$ cat src/rtl/fft_pkg.sv
// rtl/fft_pkg.sv - shared types and constants for the radix-2 FFT butterfly scheduler
package fft_pkg;

  typedef enum logic [1:0] {
    IDLE  = 2'd0,
    RUN   = 2'd1,
    DRAIN = 2'd2,
    DONE  = 2'd3
  } state_e;

  localparam int FFT_STAGE_W = 5;

  // Values driven on the address/twiddle outputs whenever their enable is low.
  localparam int ADDR_RST = 0;
  localparam int TW_RST   = 0;

endpackage

$ cat src/rtl/fft_bfly_sched_if.sv
// rtl/fft_bfly_sched_if.sv - read/twiddle and write-back address bus between scheduler and RAM/ROM
interface fft_bfly_sched_if #(
  parameter int LOG2N = 10
);
  logic             rd_en;
  logic [LOG2N-1:0] rd_addr_x;
  logic [LOG2N-1:0] rd_addr_y;
  logic [LOG2N-2:0] tw_idx;
  logic             wr_en;
  logic [LOG2N-1:0] wr_addr_x;
  logic [LOG2N-1:0] wr_addr_y;

  modport master (
    output rd_en, rd_addr_x, rd_addr_y, tw_idx,
    output wr_en, wr_addr_x, wr_addr_y
  );

  modport slave (
    input rd_en, rd_addr_x, rd_addr_y, tw_idx,
    input wr_en, wr_addr_x, wr_addr_y
  );
endinterface

$ cat src/rtl/fft_delay_line.sv
// rtl/fft_delay_line.sv - fixed-depth shift register with asynchronous clear
module fft_delay_line #(
  parameter int W     = 8,
  parameter int DEPTH = 2
) (
  input  logic         clk,
  input  logic         rst_n,
  input  logic [W-1:0] din,
  output logic [W-1:0] dout
);

  logic [W-1:0] sr [DEPTH];

  always_ff @(posedge clk or negedge rst_n) begin
    if (!rst_n) begin
      for (int i = 0; i < DEPTH; i++) sr[i] <= '0;
    end else begin
      sr[0] <= din;
      for (int i = 1; i < DEPTH; i++) sr[i] <= sr[i-1];
    end
  end

  assign dout = sr[DEPTH-1];

endmodule

$ cat src/rtl/fft_bfly_sched.sv
// rtl/fft_bfly_sched.sv - in-place radix-2 DIT FFT butterfly address/twiddle scheduler
// Optional inverse-transform twiddle conjugation: FFT_SCHED_INV_EN.
module fft_bfly_sched
  import fft_pkg::*;
#(
  parameter int LOG2N    = 10,
  parameter int PIPE_LAT = 2
) (
  input  logic                   clk,
  input  logic                   rst_n,
  input  logic                   start,
`ifdef FFT_SCHED_INV_EN
  input  logic                   inverse,
  output logic                   tw_conj,
`endif
  output logic                   busy,
  output logic                   done,
  output logic [FFT_STAGE_W-1:0] stage,
  fft_bfly_sched_if.master       bus
);

  localparam int AW = LOG2N;
  localparam int KW = LOG2N - 1;
  localparam int DW = $clog2(PIPE_LAT + 1);
  localparam int LW = 1 + 2 * AW;

  state_e                 state, state_nxt;
  logic [KW-1:0]          k;
  logic [FFT_STAGE_W-1:0] s;
  logic [DW-1:0]          drain;
  logic                   k_last, s_last, drain_last;
  logic                   rd_en;

  assign k_last     = &k;
  assign s_last     = (s == FFT_STAGE_W'(LOG2N - 1));
  assign drain_last = (drain == DW'(PIPE_LAT - 1));
  assign rd_en      = (state == RUN);

  always_ff @(posedge clk or negedge rst_n) begin
    if (!rst_n) state <= IDLE;
    else        state <= state_nxt;
  end

  always_comb begin
    state_nxt = state;
    case (state)
      IDLE:    if (start) state_nxt = RUN;
      RUN:     if (k_last) state_nxt = DRAIN;
      DRAIN:   if (drain_last) state_nxt = s_last ? DONE : RUN;
      DONE:    state_nxt = IDLE;
      default: state_nxt = IDLE;
    endcase
  end

  // k wraps to zero on the last issue of a stage, ready for the next one.
  always_ff @(posedge clk or negedge rst_n) begin
    if (!rst_n) begin
      k     <= '0;
      s     <= '0;
      drain <= '0;
    end else begin
      case (state)
        IDLE: begin
          k     <= '0;
          s     <= '0;
          drain <= '0;
        end
        RUN: begin
          k     <= k + KW'(1);
          drain <= '0;
        end
        DRAIN: begin
          drain <= drain + DW'(1);
          if (drain_last) s <= s + FFT_STAGE_W'(1);
        end
        default: s <= '0;
      endcase
    end
  end

  logic [AW-1:0]          kx, span, pos, grp, ax, ay;
  logic [FFT_STAGE_W-1:0] tw_sh;
  logic [KW-1:0]          tw;

  // x inserts a zero at bit s of k, y sets it; twiddle index scales pos to N/2.
  always_comb begin
    kx    = AW'(k);
    span  = AW'(1) << s;
    pos   = kx & (span - AW'(1));
    grp   = kx >> s;
    ax    = (grp << (s + FFT_STAGE_W'(1))) | pos;
    ay    = ax + span;
    tw_sh = FFT_STAGE_W'(KW) - s;
    tw    = KW'(pos << tw_sh);
  end

  assign bus.rd_en     = rd_en;
  assign bus.rd_addr_x = rd_en ? ax : AW'(ADDR_RST);
  assign bus.rd_addr_y = rd_en ? ay : AW'(ADDR_RST);
  assign bus.tw_idx    = rd_en ? tw : KW'(TW_RST);

  logic [LW-1:0] wr_word;

  fft_delay_line #(
    .W     (LW),
    .DEPTH (PIPE_LAT)
  ) u_delay (
    .clk   (clk),
    .rst_n (rst_n),
    .din   ({bus.rd_en, bus.rd_addr_x, bus.rd_addr_y}),
    .dout  (wr_word)
  );

  assign bus.wr_en     = wr_word[LW-1];
  assign bus.wr_addr_x = wr_word[2*AW-1:AW];
  assign bus.wr_addr_y = wr_word[AW-1:0];

  assign busy  = (state == RUN) || (state == DRAIN);
  assign done  = (state == DONE);
  assign stage = busy ? s : '0;

`ifdef FFT_SCHED_INV_EN
  logic inv_q;

  always_ff @(posedge clk or negedge rst_n) begin
    if (!rst_n)                        inv_q <= 1'b0;
    else if (state == IDLE && start)   inv_q <= inverse;
  end

  assign tw_conj = busy & inv_q;
`endif

endmodule

$ cat src/flat_wrapper.sv
// flat-port wrapper written by rule: the top's interface ports become plain ports
module fft_bfly_sched_flat import fft_pkg::*;
#(
  parameter int LOG2N    = 10,
  parameter int PIPE_LAT = 2
)
  (clk, rst_n, start, busy, done, stage, bus_rd_en, bus_rd_addr_x, bus_rd_addr_y, bus_tw_idx, bus_wr_en, bus_wr_addr_x, bus_wr_addr_y);
  fft_bfly_sched_if #(.LOG2N(LOG2N)) bus_i ();
  input  logic clk;
  input  logic rst_n;
  input  logic start;
  output logic busy;
  output logic done;
  output logic [FFT_STAGE_W-1:0] stage;
  output wire logic [$bits(bus_i.rd_en)-1:0] bus_rd_en;
  output wire logic [$bits(bus_i.rd_addr_x)-1:0] bus_rd_addr_x;
  output wire logic [$bits(bus_i.rd_addr_y)-1:0] bus_rd_addr_y;
  output wire logic [$bits(bus_i.tw_idx)-1:0] bus_tw_idx;
  output wire logic [$bits(bus_i.wr_en)-1:0] bus_wr_en;
  output wire logic [$bits(bus_i.wr_addr_x)-1:0] bus_wr_addr_x;
  output wire logic [$bits(bus_i.wr_addr_y)-1:0] bus_wr_addr_y;
  assign bus_rd_en = bus_i.rd_en;
  assign bus_rd_addr_x = bus_i.rd_addr_x;
  assign bus_rd_addr_y = bus_i.rd_addr_y;
  assign bus_tw_idx = bus_i.tw_idx;
  assign bus_wr_en = bus_i.wr_en;
  assign bus_wr_addr_x = bus_i.wr_addr_x;
  assign bus_wr_addr_y = bus_i.wr_addr_y;
  fft_bfly_sched #(.LOG2N(LOG2N), .PIPE_LAT(PIPE_LAT)) u_core (.clk(clk), .rst_n(rst_n), .start(start), .busy(busy), .done(done), .stage(stage), .bus(bus_i));
endmodule
$ cat config.mk
export PLATFORM = asap7
export DESIGN_NAME = fft_bfly_sched_flat
export DESIGN_NICKNAME = d
export VERILOG_FILES = /design/src/rtl/fft_pkg.sv /design/src/rtl/fft_bfly_sched_if.sv /design/src/rtl/fft_delay_line.sv /design/src/rtl/fft_bfly_sched.sv /design/src/flat_wrapper.sv
export SDC_FILE = /design/constraint.sdc
export NUM_CORES = 1
export LEC_CHECK = 0
export ABC_CLOCK_PERIOD_IN_PS = 200
export BUFFER_PORTS_ARGS = -buffer_cell BUFx2_ASAP7_75t_R
export CAP_MARGIN = 20
export CORE_ASPECT_RATIO = 1.1
export CORE_MARGIN = 1.5
export CORE_UTILIZATION = 53
export CORNER = BC
export DETAILED_ROUTE_END_ITERATION = 7
export PLACE_DENSITY = 0.81
export SYNTH_ARGS = -nofsm -noshare
export SYNTH_HDL_FRONTEND = slang
export SYNTH_SLANG_ARGS = --single-unit
$ cat constraint.sdc
# times in ps, capacitances in fF
create_clock -name clk -period 200 [get_ports clk]
set_clock_uncertainty 10 [all_clocks]
set_input_delay 10 -clock clk [delete_from_list [all_inputs] [get_ports clk]]
set_output_delay 10 -clock clk [all_outputs]
set_load 0.5 [all_outputs]
======== Word-level counts from Yosys, hierarchy flattened ========
Index checks and enable logic that the tools add are counted.
operators by class
  bitwise gates (word level) .............. 3
  shift-type cells ........................ 4
  multiplexer cells ....................... 13
  reduce and logical (&&, ||, !) cells .... 8
  $add $sub $neg .......................... 6
  eq/ne operators ......................... 8
operators with widths
  operator                                               count
  two-way mux 10 bit                                     2
  case mux 9 bit (2 select lines)                        1
  adder 10 bit                                           1
  AND 9 x 10 -> 10 bit                                   1
  two-way mux 5 bit                                      2
  bitwise OR 10 bit                                      1
  case mux 5 bit (2 select lines)                        1
  << shifter 1 x 5 -> 10 bit, first input constant       1
  << shifter 10 x 5 -> 10 bit                            1
  << shifter 10 x 5 -> 9 bit                             1
  >> shifter 9 x 5 -> 10 bit                             1
  subtractor 10 x 1 -> 10 bit, second input constant     1
  adder 9 x 1 -> 9 bit, second input constant            1
  two-way mux 9 bit                                      1
  AND reduction 9 bit                                    1
  two-way mux 2 bit                                      4
  case mux 2 bit (4 select lines)                        1
  adder 5 x 1 -> 5 bit, second input constant            1
  == test 5 x 4 -> 1 bit, second input constant          1
  subtractor 4 x 5 -> 5 bit, first input constant        1
  == test 2 x 1 -> 1 bit, second input constant          2
  == test 2 bit, second input constant                   2
  inequality test 2 x 1 -> 1 bit, second input constant  2
  case mux 2 bit (2 select lines)                        1
  9 further kinds                                        10
word-level totals
  logic and storage cells ................. 48
  bits in registers ....................... 60
  output and inout port bits .............. 58

======== Logic depth before layout (Yosys ltp) ========
Gate-level depths: netlist (run 1).
  depth after elaboration ................. 6
  depth in mapped cells ................... 8
  depth with buffers taken out ............ 6

======== By module ========
From an unflattened synthesis (run 1), not the netlist that was laid out.
unflattened totals
  cell total of the unflattened synthesis .. 431
  area, all modules ....................... 57.241 sq um
modules (own cells, without submodules)
  module          cells an instance  instances  area an instance (sq um)
  fft_bfly_sched  325                1          36.683
  fft_delay_line  106                1          20.558

======== Worst setup path before layout (run 1) ========
No wires, ideal clock.
  kind .................................... register to output
  start point ............................. register u_core.k[8]
  end point ............................... output port bus_rd_addr_y[8]
  arrival time ............................ 197.7 ps
  cell stages (with the launch flop) ...... 7
  buffers on the path ..................... 0
  slack ................................... -17.7 ps
  cells stage by stage .................... DFFASRHQNx1 INVx1 OA211x2 OA211x2 OR4x1 OA211x2 OA31x2
on the way
  cells in the longest elaborated chain, start to end .. 5
  elaborated cells on any way between the ends .. 6
ends and longest elaborated chain
  item                         RTL line              source
  start: declaration           fft_bfly_sched.sv:28  logic [KW-1:0] k;
  start signal: assignment     fft_bfly_sched.sv:69  k <= k + KW'(1);
  >> shifter 9 x 5 -> 10 bit   fft_bfly_sched.sv:90  grp = kx >> s;
  << shifter 10 x 5 -> 10 bit  fft_bfly_sched.sv:91  ax = (grp << (s + FFT_STAGE_W'(1))) | pos;
  bitwise OR 10 bit (*)        fft_bfly_sched.sv:91
  adder 10 bit (*)             fft_bfly_sched.sv:92  ay = ax + span;
  two-way mux 10 bit (*)       fft_bfly_sched.sv:99  assign bus.rd_addr_y = rd_en ? ay : AW'(ADDR_RST);
  end: declaration             flat_wrapper.sv:17    output wire logic [$bits(bus_i.rd_addr_y)-1:0] bus_rd_addr_y;
Mark *: on every way between the ends. The rest lies on a longest branch, timed or not.

======== Worst setup path in the final report (run 1) ========
  start point ............................. register u_core.s[1]
  end point ............................... output port bus_rd_addr_y[8]
on the way
  cells in the longest elaborated chain, start to end .. 6
  elaborated cells on any way between the ends .. 9
ends and longest elaborated chain
  item                                                          RTL line              source
  start: declaration                                            fft_bfly_sched.sv:29  logic [FFT_STAGE_W-1:0] s;
  start signal: assignment                                      fft_bfly_sched.sv:74  if (drain_last) s <= s + FFT_STAGE_W'(1);
  branches (longest 4 deep; another with adder 5 x 1 -> 5 bit)  n/a
  adder 10 bit (*)                                              fft_bfly_sched.sv:92
  two-way mux 10 bit (*)                                        fft_bfly_sched.sv:99
Mark *: on every way between the ends.

==> results.py, run 1 <==
metrics = {
    "flow_run": {
        "cap_violations": 0,
    },
    "status": {
        "failed_checks": "setup timing",
        "status": "finished with violations",
    },
    "setup_path": {
        "end_kind": "output pin",
        "startpoint_type": "flop",
        "cp.required_ps": 180,
        "worstPathArrival_ps": 270,
        "path_max_fanout": 6,
        "crit_type": "reg -> out",
        "reg2regPathDepth": 8,
    },
    "grt": {
        "grt_util_all_layers_pct": 10.4,
        "grt_max_degree": 25,
        "overflow": 0,
        "grt_first_pass_wirelength_um": 2390,
        "grt_pass1_vias": 4722,
    },
    "power": {
        "finalPower_w": 0.00157,
        "pwr_density_cell_nw_per_um2": 19900,
        "ir_drop_mv": 9.49,
        "leakage_nw": 57.7,
    },
    "timing": {
        "fin_crit_sh_pct": 145,
        "final-hold-violation-count": 0,
        "fmax_ghz": 3.45,
        "slew_viol_final": 0,
        "whs_ps": 1.28,
        "setup_violations": 59,
        "worst_pin_slew_ps": 74.3,
        "grt_setup_unrepaired": "yes",
        "max-slew-margin-rel_pct": 76.8,
        "period_needed_ps": 290,
        "fin_ws_ps": -90.2,
    },
    "final_layout": {
        "fin_nets": 659,
        "num-fill-cells": 485,
        "syn2layout_area_growth_pct": 40.0,
        "antenna_cells": 0,
        "drive_above_1_share_pct": 50.1,
        "final_cells": 739,
    },
    "synthesis": {
        "synth_top_area_share_pct": 40.3,
        "ys_seq_elements": 60,
        "yosys.cell_count.top_type": "INVx1",
        "synth.area.top_cells": "DFFASRHQNx1 (40%), OA21x2 (6.0%), AO21x1 (5.9%)",
        "syn_inst": 436,
        "async_flop_share_pct": 100,
        "synth_area_um2": 56.4,
        "yosysTopAreaCell": "DFFASRHQNx1",
        "syn_area_per_cell_um2": 0.129,
        "ys_top_cells_by_count": "INVx1 (64), DFFASRHQNx1 (60), BUFx2 (42)",
        "yosysWarnings": 1,
        "ys_seq_area_share_pct": 40.3,
        "yosysUniqueCellTypes": 37,
        "synth_flop_cell": "DFFASRHQNx1",
    },
    "floorplanning": {
        "die_area_um2": 177,
        "die_height_um": 13.8,
        "core_um2": 103,
        "die_w_um": 12.8,
        "ios": 61,
        "start_util_pct": 54.8,
        "rows": 39,
    },
    "route": {
        "wl_m4_um": 181,
        "num_vias": 5138,
        "drtAntennaViolNets": 0,
        "first_iter_violations": 108,
        "viasPerCell": 6.95,
        "wl_m3_um": 877,
        "finalWirelength_um": 1590,
        "routedWlPerCell_um": 2.16,
        "drcViolationCount": 0,
        "first_pass_iters": 6,
        "routedLengthm2_um": 454,
    },
    "placement": {
        "io_buffers": 60,
        "dp.cells": 680,
        "hpwl_um": 1080,
        "place_congestion": 0.658,
    },
    "cts": {
        "htreeDepth": 3,
        "cts-root-buf": "BUFx2",
        "cts_sinks": 60,
        "clock_latency_ps": 47,
        "numCtsBuffers": 9,
        "clk_path_buf_depth": 2,
        "path_clk_slew_ps": 25,
        "cts_tree": "built",
    },
    "worst_hold_path": {
        "min_path_type": "in -> async",
    },
}
-- power by group --
| part | switching (W) | total, W | leakage (nW) | internal (W) |
|---|---|---|---|---|
| Sequential | 0.0000464 | 0.000533 | 6.59 | 0.000487 |
| Clock | 0.000171 | 0.000350 | 1.28 | 0.000179 |
| Combinational | 0.000303 | 0.000690 | 49.8 | 0.000387 |
-- cells by family after synthesis --
family / share of synthesized area (%)
AO/OA/AOI/OAI: 24.8
AND/OR/NAND/NOR: 19.8
buffers and inverters: 13.0
flip-flops: 40.3
XOR/XNOR: 1.71
adder cells (fa/ha/maj): 0.233
other: 0.0775
-- routing by layer --
metal	vias up	GRT usage (%)	part of all wire (%)
M7	-	0	0
M6	0	0	0.25
M5	7	3.43	4.7
M4	93	2.87	11
M3	461	23.7	55
M2	2743	20.2	28
M1	1834	-	-
-- cell usage in the layout, fill, tap and decap left out, drive strengths merged, types with 15 or more instances in the layout --
master / synthesis / final
DFFASRHQN: 60 / 60
AO21: 39 / 39
AND3: 24 / 24
NOR2: 15 / 15
TIEHI: 1 / 60
NAND2: 19 / 19
INV: 65 / 67
OA21: 33 / 33
OR3: 16 / 16
BUF: 52 / 216
OA211: 19 / 19
AND2: 26 / 26
-- worst max-delay path, stage by stage, from the launching register on --
cell         delay [ps]
DFFASRHQNx1          55
BUFx6f               21
NAND2x2               7
OA211x2              27
OA211x2              23
OR4x1                26
OA211x2              29
OA31x2               19
BUFx3                13
-- area by class of cell --
cell class                      count  area (um2)  area share (%)
Clock inverter                      2       0.160           0.203
Clock buffer                       14        1.50            1.90
Tie cell                           60        2.62            3.32
Timing Repair Buffer              202        19.1            24.2
Multi-Input combinational cell    258        27.6            34.9
Inverter                           65        3.00            3.80
Tap cell                           78        2.27            2.88
Sequential cell                    60        22.7            28.8
-- timing repair --
action,4_1_cts,5_1_grt
setup buffers,22,16
gates resized for setup,73,19
gates cloned,3,0
hold buffers,6,0
pin swaps,33,38
hold endpoints to repair,23,0
setup endpoints to repair,58,58
-- path summary, 6_finish.rpt --
check	endpoint	slack (ps)	startpoint
setup / recovery	bus_rd_addr_y[8]	-90	u_core.s[1]$_DFFE_PN0P_
hold / removal	u_core.u_delay.sr[37]$_DFF_PN0_	1	rst_n
setup reg to reg	u_core.u_delay.sr[28]$_DFF_PN0_	-41	u_core.s[1]$_DFFE_PN0P_
hold reg to reg	u_core.u_delay.dout[20]$_DFF_PN0_	19	u_core.u_delay.sr[41]$_DFF_PN0_
max in group asynchronous	u_core.k[5]$_DFFE_PN0P_	146	rst_n
min in group clk	u_core.state[0]$_DFFE_PN0P_	4	start
-- registers in the layout (all words and copies together) (netlist names) --
| register | flops |
|---|---|
| u_core.s | 5 |
| u_core.state | 2 |
| u_core.k | 9 |
| u_core.u_delay.sr | 21 |
| u_core.u_delay.dout | 21 |
| u_core.drain | 2 |
-- through the flow --
| stage | TNS (ps) | utilization [%] | setup slack [ps] | cell area, um2 |
|---|---|---|---|---|
| after global routing | -3062 | 76.8 | -94.9 | 79.0 |
| after detailed placement | -1063 | 68.6 | -35.1 | 70.6 |
| after global placement | -927 | 68.6 | -31.8 | 70.6 |
| final | -2816 | 76.8 | -90.2 | 79.0 |
| after floorplan | -161 | - | -12.2 | 59.4 |
| after CTS | -2440 | 75.0 | -83.8 | 77.2 |
No activity file was read; power rests on OpenSTA's default activity.
==> run 2, diff against run 1 <==
--- a/config.mk
+++ b/config.mk
@@ -7,7 +7,6 @@
 export LEC_CHECK = 0
 export ABC_CLOCK_PERIOD_IN_PS = 200
 export BUFFER_PORTS_ARGS = -buffer_cell BUFx2_ASAP7_75t_R
-export CAP_MARGIN = 20
 export CORE_ASPECT_RATIO = 1.1
 export CORE_MARGIN = 1.5
 export CORE_UTILIZATION = 53
@@ -16,4 +15,6 @@
 export PLACE_DENSITY = 0.81
 export SYNTH_ARGS = -nofsm -noshare
 export SYNTH_HDL_FRONTEND = slang
+export SYNTH_HIERARCHICAL = 1
+export SYNTH_MINIMUM_KEEP_SIZE = 0
 export SYNTH_SLANG_ARGS = --single-unit
==> run 2 against run 1 <==
  * The flow still finishes with violations (setup timing)
  * Via count decreased by 4.6%
  * Die area increased by 1.1%
  * Total power increased by 17%
  * Worst setup slack got worse by 17 ps
  * Non-clock buffer count decreased by 12
  * Sequential power decreased by 11%
  * Critical path depth unchanged
  * Synthesized area increased by 1.4%
  * Clock power decreased by 11%
  * Highest routed layer is now M5
==> results.py, run 2 <==
metrics = {
    "status": {
        "status": "finished with violations",
        "failed_checks": "setup timing",
    },
    "cts": {
        "htreeDepth": 3,
        "cts-root-buf": "BUFx2",
        "clock_latency_ps": 49,
        "path_clk_slew_ps": 27,
        "cts_sinks": 60,
        "numCtsBuffers": 9,
        "cts_tree": "built",
        "clk_path_buf_depth": 2,
    },
    "final_layout": {
        "fin_nets": 642,
        "num-fill-cells": 507,
        "design_area_um2": 77.7,
        "syn2layout_area_growth_pct": 35.8,
        "final_cells": 722,
        "drive_above_1_share_pct": 55.4,
        "final_common_cell": "BUFx3",
        "layout_common_cells": "BUFx3 (119), DFFASRHQNx1 (60), TIEHIx1 (60)",
        "antenna_cells": 0,
        "multi_input_area_um2": 26.8,
        "seqCellArea_um2": 22.7,
    },
    "placement": {
        "hpwl_um": 1060,
        "place_congestion": 0.622,
        "dpl_cell_area_um2": 71.4,
        "dp.cells": 674,
        "io_buffers": 60,
    },
    "synthesis": {
        "yosys.cell_count.top_type": "DFFASRHQNx1",
        "synth_area_um2": 57.2,
        "yosysTopAreaCell": "DFFASRHQNx1",
        "synth.area.top_cells": "DFFASRHQNx1 (40%), INVx3 (5.3%), AO21x1 (5.2%)",
        "ys_seq_elements": 60,
        "yosysUniqueCellTypes": 36,
        "syn_inst": 431,
        "async_flop_share_pct": 100,
        "syn_area_per_cell_um2": 0.133,
        "yosysWarnings": 34,
        "ys_top_cells_by_count": "DFFASRHQNx1 (60), INVx3 (42), BUFx2 (40)",
        "ys_seq_area_share_pct": 39.7,
        "synth_flop_cell": "DFFASRHQNx1",
        "synth_top_area_share_pct": 39.7,
    },
    "power": {
        "pwr_density_cell_nw_per_um2": 23800,
        "ir_drop_mv": 10.7,
        "leakage_nw": 55.1,
    },
    "timing": {
        "grt_setup_unrepaired": "yes",
        "tns_ps": -3263,
        "period_needed_ps": 307,
        "fin_ws_ps": -107,
        "fmax_ghz": 3.26,
        "worst_pin_slew_ps": 96.6,
        "max-slew-margin-rel_pct": 69.8,
        "fin_crit_sh_pct": 153,
        "whs_ps": 11.3,
        "final-hold-violation-count": 0,
        "slew_viol_final": 0,
        "setup_violations": 61,
    },
    "grt": {
        "grt_util_all_layers_pct": 9.56,
        "grt_pass1_vias": 4417,
        "grt_max_degree": 45,
        "grt_first_pass_wirelength_um": 2210,
        "overflow": 0,
    },
    "route": {
        "num_vias": 4904,
        "routedLengthm2_um": 445,
        "routedWlPerCell_um": 2.03,
        "top_layer_used": "M5",
        "drcViolationCount": 0,
        "first_pass_iters": 4,
        "finalWirelength_um": 1460,
        "wl_m4_um": 200,
        "drtAntennaViolNets": 0,
        "first_iter_violations": 137,
        "viasPerCell": 6.79,
        "wl_m3_um": 760,
    },
    "floorplanning": {
        "die_w_um": 12.9,
        "rows": 39,
        "ios": 61,
        "core_um2": 104,
        "die_area_um2": 179,
        "start_util_pct": 55.0,
        "die_height_um": 13.9,
    },
    "setup_path": {
        "path_max_fanout": 17,
        "reg2regPathDepth": 8,
        "cp.required_ps": 180,
        "startpoint_type": "flop",
        "end_kind": "output pin",
        "crit_type": "reg -> out",
        "worstPathArrival_ps": 287,
        "regToRegSetupSlack_ps": -42,
    },
    "worst_hold_path": {
        "min_path_type": "in -> reg",
        "min_path_cells": 6,
    },
    "flow_run": {
        "cap_violations": 0,
    },
}
## run 2: logic make-up after synthesis
family / synth area share [%]
flip-flops: 39.7
other: 0.153
AND/OR/NAND/NOR: 20.1
XOR/XNOR: 1.68
AO/OA/AOI/OAI: 23.8
buffers and inverters: 14.5
## run 2: critical path, stage by stage (launching register included)
cell and delay [ps]:
DFFASRHQNx1 46, BUFx6f 21, OA21x2 27, AO221x1 25, OA211x2 32, AO221x1 26, OA211x2 24, AO21x2 20
BUFx3 12
## run 2: metal layers
metal | GRT usage, % | vias to the layer above
M3 | 19.9 | 433
M6 | 0 | 0
M5 | 3.30 | 0
M1 | - | 1787
M7 | 0 | -
M2 | 20.4 | 2623
M4 | 3.03 | 61
## run 2: power breakdown
part	internal, W	switching, W
registers	0.000409	0.0000662
logic	0.000560	0.000501
clock network	0.000116	0.000196
## run 2: area by class of cell
| type | instances | share of cell area [%] |
|---|---|---|
| Tap cell | 78 | 2.93 |
| Multi-Input combinational cell | 255 | 34.5 |
| Inverter | 63 | 5.37 |
| Sequential cell | 60 | 29.3 |
| Timing Repair Buffer | 190 | 22.7 |
| Tie cell | 60 | 3.38 |
| Clock inverter | 6 | 0.713 |
| Clock buffer | 10 | 1.14 |
## run 2: worst paths after layout
| check | start | to |
|---|---|---|
| min | start | u_core/state[0]$_DFFE_PN0P_ |
| min in group asynchronous | rst_n | u_core/s[3]$_DFFE_PN0P_ |
| min reg2reg | u_core/u_delay/sr[28]$_DFF_PN0_ | u_core/u_delay/dout[7]$_DFF_PN0_ |
| max in group asynchronous | rst_n | u_core/state[0]$_DFFE_PN0P_ |
| max | u_core/s[1]$_DFFE_PN0P_ | bus_rd_addr_y[5] |
| max reg2reg | u_core/s[1]$_DFFE_PN0P_ | u_core/u_delay/sr[24]$_DFF_PN0_ |
## run 2: through the flow
stage,worst slack (ps),utilization [%],total power (W)
2_1_floorplan,-37.2,-,0.00112
3_3_place_gp,-46.2,68.6,0.00132
3_5_place_dp,-48.2,68.6,0.00134
4_1_cts,-98.4,72.8,0.00174
5_1_grt,-112,74.7,0.00190
6_report,-107,74.7,0.00185
## run 2: what timing repair did
| item | 4_1_cts | 5_1_grt |
|---|---|---|
| setup endpoints to repair | 62 | 61 |
| setup buffers | 12 | 14 |
| resized for setup | 46 | 31 |
| hold endpoints to repair | 61 | 4 |
| pin swaps | 8 | 17 |
| cloned | 0 | 1 |
| hold buffers | 7 | 1 |
==> run 3, diff against run 2 <==
--- a/config.mk
+++ b/config.mk
@@ -7,9 +7,11 @@
 export LEC_CHECK = 0
 export ABC_CLOCK_PERIOD_IN_PS = 200
 export BUFFER_PORTS_ARGS = -buffer_cell BUFx2_ASAP7_75t_R
+export CELL_PAD_IN_SITES_DETAIL_PLACEMENT = 0
+export CELL_PAD_IN_SITES_GLOBAL_PLACEMENT = 1
 export CORE_ASPECT_RATIO = 1.1
 export CORE_MARGIN = 1.5
-export CORE_UTILIZATION = 53
+export CORE_UTILIZATION = 42
 export CORNER = BC
 export DETAILED_ROUTE_END_ITERATION = 7
 export PLACE_DENSITY = 0.81
==> run 3 against run 2 <==
  * The run still ends with setup timing unresolved
  * Final cell count rose by 0.28%
  * Core utilization fell by 16 points
  * Sequential share of layout area barely moved
  * Wire length fell by 2.7%
  * Largest cell class unchanged
  * Highest routed layer unchanged
==> results.py, run 3 (synthesized netlist as in run 2, its figures left out) <==
metrics = {
    "setup_path": {
        "startpoint_type": "flop",
        "crit_path_end": "bus_rd_addr_y[9]",
        "worst_path_max_delay_cell": "DFFASRHQNx1",
        "cp_cell_sequence": "BUFx6f > BUFx6f > NAND2x2 > OR4x1 > BUFx6f > NOR2x1 > OR4x1 > AO21x1 > OA21x2 > BUFx2",
        "rr_endpoint": "u_core/u_delay/sr[35]$_DFF_PN0_",
        "cp_common_cell": "BUFx6f",
        "cp_num_buf_inv": 4,
        "crit_path_max_incr_delay_ps": 52,
        "worstPathArrival_ps": 279,
        "path_depth": 10,
        "path_max_fanout": 12,
        "critical-path-top-delay-family": "buffers and inverters",
        "regToRegSetupSlack_ps": -42,
        "cp.required_ps": 180,
        "end_kind": "output pin",
        "r2r-start": "u_core/s[1]$_DFFE_PN0P_",
        "crit_type": "reg -> out",
        "startpoint": "u_core/s[1]$_DFFE_PN0P_",
        "reg2regPathDepth": 10,
    },
    "final_layout": {
        "fin_nets": 634,
        "final_common_cell": "BUFx3",
        "multi_input_area_um2": 27.1,
        "antenna_cells": 0,
        "final_cells": 724,
        "seqCellArea_um2": 22.7,
        "drive_above_1_share_pct": 54.9,
        "syn2layout_area_growth_pct": 35.6,
        "layout_common_cells": "BUFx3 (104), DFFASRHQNx1 (60), TIEHIx1 (60)",
        "num-fill-cells": 702,
    },
    "route": {
        "finalWirelength_um": 1420,
        "routedWlPerCell_um": 1.97,
        "viasPerCell": 6.55,
        "num_vias": 4745,
        "first_iter_violations": 112,
        "drtAntennaViolNets": 0,
        "first_pass_iters": 4,
        "drcViolationCount": 0,
    },
    "power": {
        "leakage_nw": 54.0,
        "ir_drop_mv": 9.19,
        "pwr_density_cell_nw_per_um2": 23200,
        "finalPower_w": 0.00180,
    },
    "grt": {
        "grt_first_pass_wirelength_um": 2220,
        "grt_pass1_vias": 4344,
        "grt_max_degree": 27,
        "overflow": 0,
        "grt_util_all_layers_pct": 8.11,
    },
    "floorplanning": {
        "rows": 44,
        "die_w_um": 14.1,
        "core_um2": 132,
        "ios": 61,
        "die_height_um": 15.2,
        "die_area_um2": 215,
        "start_util_pct": 43.5,
    },
    "timing": {
        "whs_ps": 8.70,
        "setup_violations": 56,
        "fin_ws_ps": -98.8,
        "grt_setup_unrepaired": "yes",
        "worst_pin_slew_ps": 91.1,
        "slew_viol_final": 0,
        "max-slew-margin-rel_pct": 71.5,
        "tns_ps": -3002,
        "final-hold-violation-count": 0,
        "fin_crit_sh_pct": 149,
        "fmax_ghz": 3.35,
        "period_needed_ps": 299,
    },
    "placement": {
        "dp.cells": 679,
        "hpwl_um": 1100,
        "place_congestion": 0.608,
        "io_buffers": 60,
    },
    "status": {
        "status": "finished with violations",
        "failed_checks": "setup timing",
    },
    "cts": {
        "path_clk_slew_ps": 16,
        "cts_sinks": 60,
        "clock_latency_ps": 48,
        "clk_path_buf_depth": 2,
        "cts_tree": "built",
        "htreeDepth": 3,
        "numCtsBuffers": 9,
        "cts-root-buf": "BUFx4",
    },
    "worst_hold_path": {
        "min_path_type": "in -> async",
    },
    "flow_run": {
        "cap_violations": 0,
    },
}
run 3: cell types whose count changed in the layout (fill, tap and decap cells not counted), moves of 2 or more:
| cell | change |
|---|---|
| AND2x2 | -2 |
| AND2x4 | +2 |
| BUFx12f | -3 |
| BUFx2 | -5 |
| BUFx3 | -15 |
| BUFx4 | +9 |
| BUFx6f | +7 |
| INVx4 | +2 |
| INVx5 | -4 |
| NOR2x1 | -2 |
| NOR2x2 | +2 |
run 3: cell type report:
class / count / share of cell area, %
Timing Repair Buffer: 182 / 21.6
Tie cell: 60 / 3.38
Inverter: 63 / 5.32
Sequential cell: 60 / 29.3
Clock buffer: 11 / 1.58
Clock inverter: 5 / 0.526
Tap cell: 88 / 3.31
Multi-Input combinational cell: 255 / 35.0
run 3: how the worst min path moves through the flow:
stage                                             end  slack [ps]  cells past startpoint
after global placement        u_core/k[5]$_DFFE_PN0P_          20                      1
after floorplan           u_core/drain[0]$_DFFE_PN0P_         -17                      0
after global routing          u_core/s[1]$_DFFE_PN0P_           9                      6
after detailed placement      u_core/k[5]$_DFFE_PN0P_          20                      1
after CTS                     u_core/s[1]$_DFFE_PN0P_          10                      6
final                         u_core/s[1]$_DFFE_PN0P_           9                      6
run 3: stage by stage:
stage / utilization [%] / cell area (um2) / setup WS (ps)
final: 59.0 / 77.6 / -98.8
after global routing: 59.0 / 77.6 / -105
after CTS: 57.9 / 76.1 / -95.4
after detailed placement: 54.1 / 71.2 / -46.9
after global placement: 54.1 / 71.2 / -45.2
after floorplan: - / 60.5 / -37.2
run 3: layer usage:
layer,track usage [%],wire length [um],up-vias
M1,-,-,1771
M2,18.0,498,2578
M3,16.7,728,360
M4,2.35,158,36
M5,2.25,38,0
M6,0,0,0
M7,0,0,-
run 3: repair_timing:
item | in CTS | in global routing
endpoints found under the setup margin | 59 | 62
resized for setup | 47 | 26
setup buffers | 11 | 10
cloned | 2 | 0
hold buffers | 9 | 0
hold endpoints to repair | 27 | 0
pin swaps | 18 | 20
run 3: tightest hold or removal path: cells and delay by family:
| family | cells | cell delay (ps) |
|---|---|---|
| buffers and inverters | 6 | 78 |
run 3: power by group:
| group | total [W] | internal [W] | switching (W) |
|---|---|---|---|
| clock network | 0.000342 | 0.000161 | 0.000180 |
| registers | 0.000477 | 0.000411 | 0.0000667 |
| logic | 0.000980 | 0.000508 | 0.000472 |
| total | 0.00180 | 0.00108 | 0.000719 |
